[config.mk]
export PLATFORM = ihp-sg13g2
export DESIGN_NAME = eth_tx_sched
export DESIGN_NICKNAME = d
export VERILOG_FILES = /design/src/rtl/eth_tx_sched.sv
export SDC_FILE = /design/constraint.sdc
export NUM_CORES = 1
export LEC_CHECK = 0
export ABC_AREA = 1
export BUFFER_PORTS_ARGS = -buffer_cell sg13g2_buf_2
export CAP_MARGIN = 20
export CORE_MARGIN = 20
export CORE_UTILIZATION = 61
export CTS_CLUSTER_SIZE = 6
export DETAILED_ROUTE_END_ITERATION = 10
export PLACE_DENSITY = 0.87
export SYNTH_ARGS = -nofsm -noshare
export SYNTH_HDL_FRONTEND = slang
export SYNTH_SLANG_ARGS = --single-unit
[constraint.sdc]
create_clock -name Clk -period 2.8 [get_ports Clk]
set_input_delay 0.14 -clock Clk [delete_from_list [all_inputs] [get_ports Clk]]
set_output_delay 0.14 -clock Clk [all_outputs]
set_load 0.02 [all_outputs]
[src/rtl/eth_tx_sched.sv]
// Round-robin packet scheduler feeding eth_tx: streams one source's payload into
// the tx FIFO, pads/truncates to legal length, then waits out the frame and IPG.

module eth_tx_sched_lane (
  input  logic       xfer_i,
  input  logic       grant_i,
  input  logic       valid_i,
  input  logic       last_i,
  input  logic [7:0] data_i,
  output logic       ready_o,
  output logic       acc_o,
  output logic       last_o,
  output logic [7:0] data_o
);
  assign ready_o = xfer_i & grant_i;
  assign acc_o   = ready_o & valid_i;
  assign last_o  = acc_o & last_i;
  assign data_o  = acc_o ? data_i : 8'h00;
endmodule

module eth_tx_sched #(
  parameter int pNUM_SRC     = 2,
  parameter int pMIN_PAYLOAD = 46,
  parameter int pMAX_PAYLOAD = 1500,
  parameter int pIPG_CYCLES  = 48,
  parameter int pTX_TIMEOUT  = 4096
) (
  input  logic                  Clk,
  input  logic                  Rst,
  input  logic [8*pNUM_SRC-1:0] Src_Data,
  input  logic [pNUM_SRC-1:0]   Src_Valid,
  input  logic [pNUM_SRC-1:0]   Src_Last,
  output logic [pNUM_SRC-1:0]   Src_Ready,
  output logic [pNUM_SRC-1:0]   Grant,
  output logic [7:0]            Eth_Byte,
  output logic                  Eth_Byte_Valid,
  output logic                  Eth_Pkt_Rdy,
  input  logic                  Tx_En,
  output logic                  Busy,
  output logic                  Err_Oversize,
  output logic                  Err_Timeout
);
  localparam int CW = $clog2(pMAX_PAYLOAD + 1);
  localparam int TW = $clog2(pTX_TIMEOUT + 1);
  localparam int IW = (pNUM_SRC > 1) ? $clog2(pNUM_SRC) : 1;

  typedef enum logic [2:0] {IDLE, LOAD, DRAIN, PAD, START, WAIT_RISE, WAIT_FALL, IPG} state_t;

  state_t               state_q, state_d;
  logic [pNUM_SRC-1:0]  grant_q, grant_d;
  logic [IW-1:0]        last_q, last_d;
  logic [CW-1:0]        cnt_q, cnt_d, cnt_inc;
  logic [TW-1:0]        tmr_q, tmr_d;
  logic [7:0]           byte_q, byte_d;
  logic                 vld_q, vld_d, rdy_q, rdy_d, ovr_q, ovr_d, to_q, to_d;

  logic                         xfer, acc, last_acc, found;
  logic [pNUM_SRC-1:0]          lane_acc, lane_last;
  logic [pNUM_SRC-1:0][7:0]     lane_data;
  logic [7:0]                   sel_data;

  assign xfer = (state_q == LOAD) || (state_q == DRAIN);

  for (genvar i = 0; i < pNUM_SRC; i++) begin : g_lane
    eth_tx_sched_lane u_lane (
      .xfer_i  (xfer),
      .grant_i (grant_q[i]),
      .valid_i (Src_Valid[i]),
      .last_i  (Src_Last[i]),
      .data_i  (Src_Data[8*i +: 8]),
      .ready_o (Src_Ready[i]),
      .acc_o   (lane_acc[i]),
      .last_o  (lane_last[i]),
      .data_o  (lane_data[i])
    );
  end

  always_comb begin
    sel_data = 8'h00;
    for (int i = 0; i < pNUM_SRC; i++) sel_data = sel_data | lane_data[i];
  end

  assign acc      = |lane_acc;
  assign last_acc = |lane_last;
  assign cnt_inc  = (cnt_q == CW'(pMAX_PAYLOAD)) ? cnt_q : cnt_q + CW'(1);

  always_comb begin
    state_d = state_q;
    grant_d = grant_q;
    last_d  = last_q;
    cnt_d   = cnt_q;
    tmr_d   = tmr_q;
    byte_d  = 8'h00;
    vld_d   = 1'b0;
    rdy_d   = 1'b0;
    ovr_d   = 1'b0;
    to_d    = 1'b0;
    found   = 1'b0;
    case (state_q)
      IDLE: if (|Src_Valid) begin
        // scan starts one past the previous owner so every requester gets a turn
        grant_d = '0;
        for (int k = 1; k <= pNUM_SRC; k++)
          for (int i = 0; i < pNUM_SRC; i++)
            if (!found && Src_Valid[i] && (i == (int'(last_q) + k) % pNUM_SRC)) begin
              grant_d[i] = 1'b1;
              found      = 1'b1;
            end
        cnt_d   = '0;
        state_d = LOAD;
      end
      LOAD: if (acc) begin
        byte_d = sel_data;
        vld_d  = 1'b1;
        cnt_d  = cnt_inc;
        if (last_acc)
          state_d = (cnt_inc < CW'(pMIN_PAYLOAD)) ? PAD : START;
        else if (cnt_inc == CW'(pMAX_PAYLOAD))
          state_d = DRAIN;
      end
      DRAIN: if (last_acc) begin
        ovr_d   = 1'b1;
        state_d = START;
      end
      PAD: begin
        vld_d = 1'b1;
        cnt_d = cnt_inc;
        if (cnt_inc >= CW'(pMIN_PAYLOAD)) state_d = START;
      end
      START: begin
        rdy_d   = 1'b1;
        tmr_d   = '0;
        state_d = WAIT_RISE;
      end
      WAIT_RISE: begin
        if (Tx_En) begin
          tmr_d   = '0;
          state_d = WAIT_FALL;
        end else if (tmr_q == TW'(pTX_TIMEOUT - 1)) begin
          to_d    = 1'b1;
          tmr_d   = '0;
          state_d = IPG;
        end else tmr_d = tmr_q + TW'(1);
      end
      WAIT_FALL: begin
        // the cycle that sees Tx_En low is the first gap cycle
        if (!Tx_En) begin
          tmr_d   = TW'(1);
          state_d = IPG;
        end else if (tmr_q == TW'(pTX_TIMEOUT - 1)) begin
          to_d    = 1'b1;
          tmr_d   = '0;
          state_d = IPG;
        end else tmr_d = tmr_q + TW'(1);
      end
      IPG: begin
        if (tmr_q >= TW'(pIPG_CYCLES - 1)) begin
          for (int i = 0; i < pNUM_SRC; i++)
            if (grant_q[i]) last_d = IW'(i);
          grant_d = '0;
          state_d = IDLE;
        end else tmr_d = tmr_q + TW'(1);
      end
      default: state_d = IDLE;
    endcase
  end

  always_ff @(posedge Clk or posedge Rst) begin
    if (Rst) begin
      state_q <= IDLE;
      grant_q <= '0;
      last_q  <= IW'(pNUM_SRC - 1);
      cnt_q   <= '0;
      tmr_q   <= '0;
      byte_q  <= 8'h00;
      vld_q   <= 1'b0;
      rdy_q   <= 1'b0;
      ovr_q   <= 1'b0;
      to_q    <= 1'b0;
    end else begin
      state_q <= state_d;
      grant_q <= grant_d;
      last_q  <= last_d;
      cnt_q   <= cnt_d;
      tmr_q   <= tmr_d;
      byte_q  <= byte_d;
      vld_q   <= vld_d;
      rdy_q   <= rdy_d;
      ovr_q   <= ovr_d;
      to_q    <= to_d;
    end
  end

  assign Grant          = grant_q;
  assign Eth_Byte       = byte_q;
  assign Eth_Byte_Valid = vld_q;
  assign Eth_Pkt_Rdy    = rdy_q;
  assign Err_Oversize   = ovr_q;
  assign Err_Timeout    = to_q;
  assign Busy           = (state_q != IDLE);
endmodule
==> results.sh, run 1 <==
export IMPL_placed_cells=338
export IMPL_metal3WireLength_um=3700
export IMPL_syn_instance_count=294
export IMPL_critPathMostFrequentCell="sg13g2_nor2_1"
export IMPL_top_signal_layer_used="Metal4"
export IMPL_synthTopCellsByArea="sg13g2_dfrbpq_1 (49%), sg13g2_nand2_1 (6.4%), sg13g2_nor2_1 (6.4%)"
export IMPL_netlist_area_um2=4190
export IMPL_ir_worst_vdd_uv=2260
export IMPL_critPathMaxStageDelay_ps=260
export IMPL_net_count_of_the_mapped_netlist=317
export IMPL_dp_hpwl_um=6000
export IMPL_final_setup_viol_count=0
export IMPL_relSlewSlack_pct=88.7
export IMPL_critical_path_class="reg2reg"
export IMPL_detailroute_via_count=2081
export IMPL_post_route_drc_count=0
export IMPL_cp_data_arrival_time_ps=1820
export IMPL_cts_post_setup_buffers_inserted=0
export IMPL_setup_worst_path_start_class="register"
export IMPL_synth_commonest_cells="sg13g2_inv_1 (44), sg13g2_dfrbpq_1 (42), sg13g2_nand2_1 (37), sg13g2_nor2_1 (37), sg13g2_a21oi_1 (21)"
export IMPL_power_per_cell_area_nw_per_um2=368
export IMPL_hold_path_class="in2reg"
export IMPL_synth_top_flop_cell="sg13g2_dfrbpq_1"
export IMPL_clock_tree_buffer_depth=2
export IMPL_number_of_max_fanout_violations_in_the_final_report=0
export IMPL_crit_chain="inv_2, nor3_1, nor2_2, nor2_1, nand2_2, o21ai_1, nor2_1, a21oi_2, and2_1, nand3_1, nand2_1"
export IMPL_global_route_wire_length_before_repair_um=12400
export IMPL_crit_slowest_cell="sg13g2_dfrbpq_1"
export IMPL_power_static_leakage_nw=137
export IMPL_yosys_area_top_type_share_pct=49.1
export IMPL_required_arrival_time_at_the_worst_endpoint_ps=2910
export IMPL_final_hold_viol_count=0
export IMPL_finalNonFillerCells=353
export IMPL_routed_wirelength_um=7590
export IMPL_port_buffers=39
export IMPL_h_tree_depth=3
export IMPL_core_area_um2=6550
export IMPL_grt_pass1_vias=2139
export IMPL_die_height_um=123
export IMPL_post_drt_wl_per_cell_um=21.5
export IMPL_totalPowerFinal_mw=1.74
export IMPL_synth_cell_type_count=28
export IMPL_chipWidth_um=123
export IMPL_grt_antenna_before_repair=0
export IMPL_clkLatencyLatePin_ps=230
export IMPL_ys_warn_count=1
export IMPL_yosysSeqAreaShare_pct=49.1
export IMPL_grt_setup_unrepaired="false"
export IMPL_count_of_cells_resized_by_post_cts_repair=0
export IMPL_std_cell_rows=21
export IMPL_count_of_maximum_capacitance_violations=0
export IMPL_nets=372
export IMPL_status="completed"
export IMPL_final_layout_size_suffix_gt1_share_pct=18.4
export IMPL_boundaryPins=40
export IMPL_yosys_cell_count_top_type="sg13g2_inv_1"
export IMPL_cts_tree="built"
export IMPL_dieArea_um2=15100
export IMPL_clock_tree_root_cell="sg13g2_buf_4"
export IMPL_wl_metal4_um=290
export IMPL_track_usage_pct=7.19
export IMPL_holdBufCountCts=0
export IMPL_synth_top_area_cell="sg13g2_dfrbpq_1"
export IMPL_synth_ff_latch_count=42
export IMPL_worst_setup_path_end_kind="register"
export IMPL_holdWs_ps=100
export IMPL_grt_overflow_total=0
export IMPL_path_clk_slew_ps=50
export IMPL_drt_first_iter_violations=122
export IMPL_finalSetupTns_ps=0
export IMPL_syn_avg_cell_area_um2=14.2
export IMPL_initial_core_util_pct=63.9
export IMPL_vias_per_cell=5.90
export IMPL_place_congestion=0.601
export IMPL_inserted_diodes=0
export IMPL_timing_clock_skew_ps=6.38
export IMPL_tapcell_cnt=0
export IMPL_wirelength_metal2_um=3600
export IMPL_drt_antenna_violating_nets=0
export IMPL_maxSlewViolCount=0
export IMPL_finalCritPeriodShare_pct=61.1
export IMPL_worstMarginPinSlew_ps=282
export IMPL_path_max_fanout=8
export IMPL_max_clock_freq_mhz=585
export IMPL_areaGrowthSynthToFinish_pct=13.0
export IMPL_drtPass1Iterations=4
export IMPL_cts_buffers=9
export IMPL_grt_start_max_net_pins=9
export IMPL_period_minus_slack_ps=1710
export IMPL_cts_sinks=42
-- routing by layer --
metal	GRT usage, %	vias to the layer above
Metal2	17.4	914
Metal4	0	0
Metal5	0	-
Metal1	-	1111
Metal3	12.0	56
-- worst paths after layout --
path | from | endpoint | slack (ps) | cells past startpoint
worst max register to register | state_q[1] | state_q[2] | 1090 | 11
worst min register to register | tmr_q[12] | tmr_q[12] | 290 | 2
min in group asynchronous | Rst | state_q[2] | 210 | 2
worst min-delay path | Src_Data[12] | Eth_Byte[4] | 100 | 3
worst max-delay path | state_q[1] | state_q[2] | 1090 | 11
max in group asynchronous | Rst | tmr_q[12] | 1820 | 5
-- cell type report --
type | count | area [um2]
clock buffers | 9 | 131
clock inverters | 6 | 32.7
fillers | 313 | 1820
inverters | 48 | 276
multi-input cells | 198 | 1810
flip-flops and latches | 42 | 2060
repair buffers | 50 | 434
-- cell families (layout without fill, tap and decap cells) --
group                  after synthesis  count (layout)  share of synthesized area (%)
AO/OA/AOI/OAI                       52              52                           11.9
XOR/XNOR                             6               6                           2.08
buffers and inverters               54             113                           7.80
flip-flops                          42              42                           49.1
multiplexers                         2               2                          0.866
AND/OR/NAND/NOR                    138             138                           28.2
-- critical path, delay by kind of cell, from the launching register on --
family / cells / cell delay [ps]
AO/OA/AOI/OAI: 2 / 330
AND/OR/NAND/NOR: 8 / 880
flip-flops: 1 / 260
buffers and inverters: 1 / 110
-- stage by stage --
step	setup WS, ps	area, um2	utilization (%)
floorplan	1420	4190	-
global placement	1160	4570	69.8
detailed placement	1180	4570	69.8
CTS	1130	4740	72.3
global route	973	4740	72.3
finish	1090	4740	72.3
-- state kept, by name, indices dropped and copies added (netlist names) --
register and count:
Err_Oversize 1, Err_Timeout 1, Eth_Byte 8, Eth_Byte_Valid 1, Eth_Pkt_Rdy 1, Grant 2
cnt_q 11, last_q 1, state_q 3, tmr_q 13
-- layout by cell type, fill, tap and decap left out, types with 9 or more instances in the layout --
| master | instances |
|---|---|
| sg13g2_a22oi_1 | 11 |
| sg13g2_buf_4 | 9 |
| sg13g2_nor3_1 | 10 |
| sg13g2_buf_2 | 39 |
| sg13g2_inv_1 | 50 |
| sg13g2_nor2_1 | 37 |
| sg13g2_dfrbpq_1 | 42 |
| sg13g2_a21oi_1 | 21 |
| sg13g2_o21ai_1 | 18 |
| sg13g2_nand3_1 | 16 |
| sg13g2_nand4_1 | 9 |
| sg13g2_nand2_1 | 37 |
| sg13g2_nand2b_1 | 10 |
| sg13g2_buf_1 | 11 |
-- power by group --
part	switching, mW	internal [mW]	total (mW)
Sequential	0.0456	0.920	0.966
Clock	0.137	0.124	0.262
Combinational	0.339	0.174	0.513
No activity file was read; power rests on OpenSTA's default activity.
==> inputs of run 2 (changes only) <==
ABC_AREA = 0   (was 1)
CORE_UTILIZATION = 57   (was 61)
PLACE_DENSITY = 0.81   (was 0.87)
clock period = 1.8 ns   (was 2.8 ns; I/O delays follow)
==> run 2 against run 1 <==
Net effect: synthesized cell count is 4.4% higher; critical path depth down 5; first-iteration DRC count is 40% lower; clock-buffer cell count unchanged; clock power increased by 60%; critical path type unchanged; critical endpoint is now state_q[0]; largest cell class is now multi-input combinational cells; highest routed layer unchanged.
==> results.sh, run 2 <==
export IMPL_finalCritPeriodShare_pct=84.9
export IMPL_largest_register="tmr_q"
export IMPL_cts_tree="built"
export IMPL_tapcell_cnt=0
export IMPL_yosysSeqAreaShare_pct=45.6
export IMPL_drt_antenna_violating_nets=0
export IMPL_post_drt_wl_per_cell_um=22.6
export IMPL_worst_setup_path_startpoint="tmr_q[0]"
export IMPL_grt_antenna_before_repair=0
export IMPL_critPathMostFrequentCell="sg13g2_a21oi_1"
export IMPL_relSlewSlack_pct=81.3
export IMPL_path_max_fanout=6
export IMPL_mostFrequentLayoutCell="sg13g2_o21ai_1"
export IMPL_syn_avg_cell_area_um2=14.7
export IMPL_detailed_place_area_um2=4850
export IMPL_boundaryPins=40
export IMPL_timing_hold_worst_path_depth=3
export IMPL_timing_clock_skew_ps=12.1
export IMPL_period_minus_slack_ps=1530
export IMPL_chipWidth_um=129
export IMPL_wirelength_metal2_um=3780
export IMPL_std_cell_rows=22
export IMPL_post_route_drc_count=0
export IMPL_worst_setup_path_end_kind="register"
export IMPL_h_tree_depth=3
export IMPL_worstMarginPinSlew_ps=468
export IMPL_count_of_cells_resized_by_post_cts_repair=0
export IMPL_finalSetupTns_ps=0
export IMPL_critPathMaxStageDelay_ps=310
export IMPL_syn_instance_count=307
export IMPL_crit_chain="nand3_1, nor4_2, nand4_1, a221oi_1, a21oi_1, a21oi_1"
export IMPL_inserted_diodes=0
export IMPL_grt_start_max_net_pins=9
export IMPL_layout_cells_most_common_list="sg13g2_o21ai_1 (51), sg13g2_dfrbpq_1 (42), sg13g2_buf_2 (41)"
export IMPL_clock_tree_buffer_depth=2
export IMPL_net_count_of_the_mapped_netlist=330
export IMPL_wl_metal4_um=138
export IMPL_dieArea_um2=16600
export IMPL_synth_top_area_cell="sg13g2_dfrbpq_1"
export IMPL_count_of_maximum_capacitance_violations=0
export IMPL_initial_core_util_pct=61.4
export IMPL_largest_register_ffs=13
export IMPL_synth_top_flop_cell="sg13g2_dfrbpq_1"
export IMPL_drtPass1Iterations=4
export IMPL_status="completed"
export IMPL_final_layout_size_suffix_gt1_share_pct=14.5
export IMPL_holdBufCountCts=0
export IMPL_power_static_leakage_nw=168
export IMPL_holdWs_ps=44.2
export IMPL_critical_path_class="reg2reg"
export IMPL_final_hold_viol_count=0
export IMPL_cts_post_setup_buffers_inserted=0
export IMPL_ir_worst_vdd_uv=6450
export IMPL_ys_warn_count=1
export IMPL_reg2regPathDepth=6
export IMPL_areaGrowthSynthToFinish_pct=11.1
export IMPL_crit_slowest_cell="sg13g2_nor4_2"
export IMPL_grt_pass1_vias=2282
export IMPL_nets=384
export IMPL_yosys_area_top_type_share_pct=45.6
export IMPL_netlist_area_um2=4510
export IMPL_hold_path_class="in2reg"
export IMPL_vias_per_cell=6.25
export IMPL_place_congestion=0.520
export IMPL_cp_data_arrival_time_ps=1640
export IMPL_path_clk_slew_ps=50
export IMPL_power_per_cell_area_nw_per_um2=585
export IMPL_grt_setup_unrepaired="false"
export IMPL_dp_hpwl_um=6230
export IMPL_yosys_cell_count_top_type="sg13g2_o21ai_1"
export IMPL_finalInstanceArea_um2=5010
export IMPL_min_from="Src_Data[14]"
export IMPL_final_setup_viol_count=0
export IMPL_timing_rr_start="tmr_q[0]"
export IMPL_max_clock_freq_mhz=654
export IMPL_drt_first_iter_violations=73
export IMPL_routed_wirelength_um=8250
export IMPL_setup_worst_path_start_class="register"
export IMPL_track_usage_pct=7.09
export IMPL_die_height_um=129
export IMPL_totalPowerFinal_mw=2.93
export IMPL_synthTopCellsByArea="sg13g2_dfrbpq_1 (46%), sg13g2_o21ai_1 (10%), sg13g2_nor2_1 (5.3%)"
export IMPL_cts_sinks=42
export IMPL_detailroute_via_count=2282
export IMPL_required_arrival_time_at_the_worst_endpoint_ps=1920
export IMPL_grt_overflow_total=0
export IMPL_clock_tree_root_cell="sg13g2_buf_4"
export IMPL_metal3WireLength_um=4330
export IMPL_synth_ff_latch_count=42
export IMPL_core_area_um2=7340
export IMPL_number_of_max_fanout_violations_in_the_final_report=0
export IMPL_clkLatencyLatePin_ps=240
export IMPL_port_buffers=39
export IMPL_global_route_wire_length_before_repair_um=13200
export IMPL_synth_cell_type_count=29
export IMPL_maxSlewViolCount=0
export IMPL_cts_buffers=9
export IMPL_synth_commonest_cells="sg13g2_o21ai_1 (51), sg13g2_dfrbpq_1 (42), sg13g2_nor2_1 (33)"
[run 2: cells by family after synthesis]
kind of cell | Yosys count | share of synthesized area [%]
buf+inv | 29 | 5.43
compound gates | 92 | 19.7
xor+xnor | 5 | 1.61
flops | 42 | 45.6
simple gates | 139 | 27.6
[run 2: critical path, delay by kind of cell (launching register included)]
family	cells	cell delay [ps]
AOI/OAI and AO/OA	3	380
and+or+nand+nor	3	790
DFF	1	240
[run 2: path summary, 6_finish.rpt]
check | to | slack [ps]
setup / recovery | state_q[0] | 270
hold / removal | Eth_Byte[6] | 40
setup reg to reg | state_q[0] | 270
hold reg to reg | last_q | 300
max in group asynchronous | cnt_q[2] | 1110
min in group asynchronous | tmr_q[6] | 180
[run 2: report_power, final]
group / internal, mW / total, mW / switching (mW)
clock: 0.194 / 0.418 / 0.224
sequential: 1.45 / 1.53 / 0.0813
combinational: 0.358 / 0.986 / 0.627
total: 2.00 / 2.93 / 0.932
[run 2: final cells by class]
cell class                      instances  area, um2
Clock inverter                          6       32.7
Clock buffer                            9        131
Sequential cell                        42       2060
Inverter                                8       43.5
Fill cell                             375       2330
Timing Repair Buffer                   64        539
Multi-Input combinational cell        236       2210
[run 2: metrics by stage]
| step | std cells | setup slack [ps] | util, % |
|---|---|---|---|
| after global routing | 365 | 162 | 68.2 |
| after global placement | 350 | 330 | 66.0 |
| after CTS | 365 | 305 | 68.2 |
| after floorplan | 307 | 468 | - |
| after detailed placement | 350 | 323 | 66.0 |
| final | 365 | 271 | 68.2 |
[run 2: per-layer routing]
layer | global-route usage (%) | part of all wire [%] | vias up
Metal4 | 0 | 1.7 | 0
Metal2 | 16.0 | 46 | 1034
Metal1 | - | - | 1214
Metal3 | 12.7 | 52 | 34
Metal5 | 0 | 0 | -
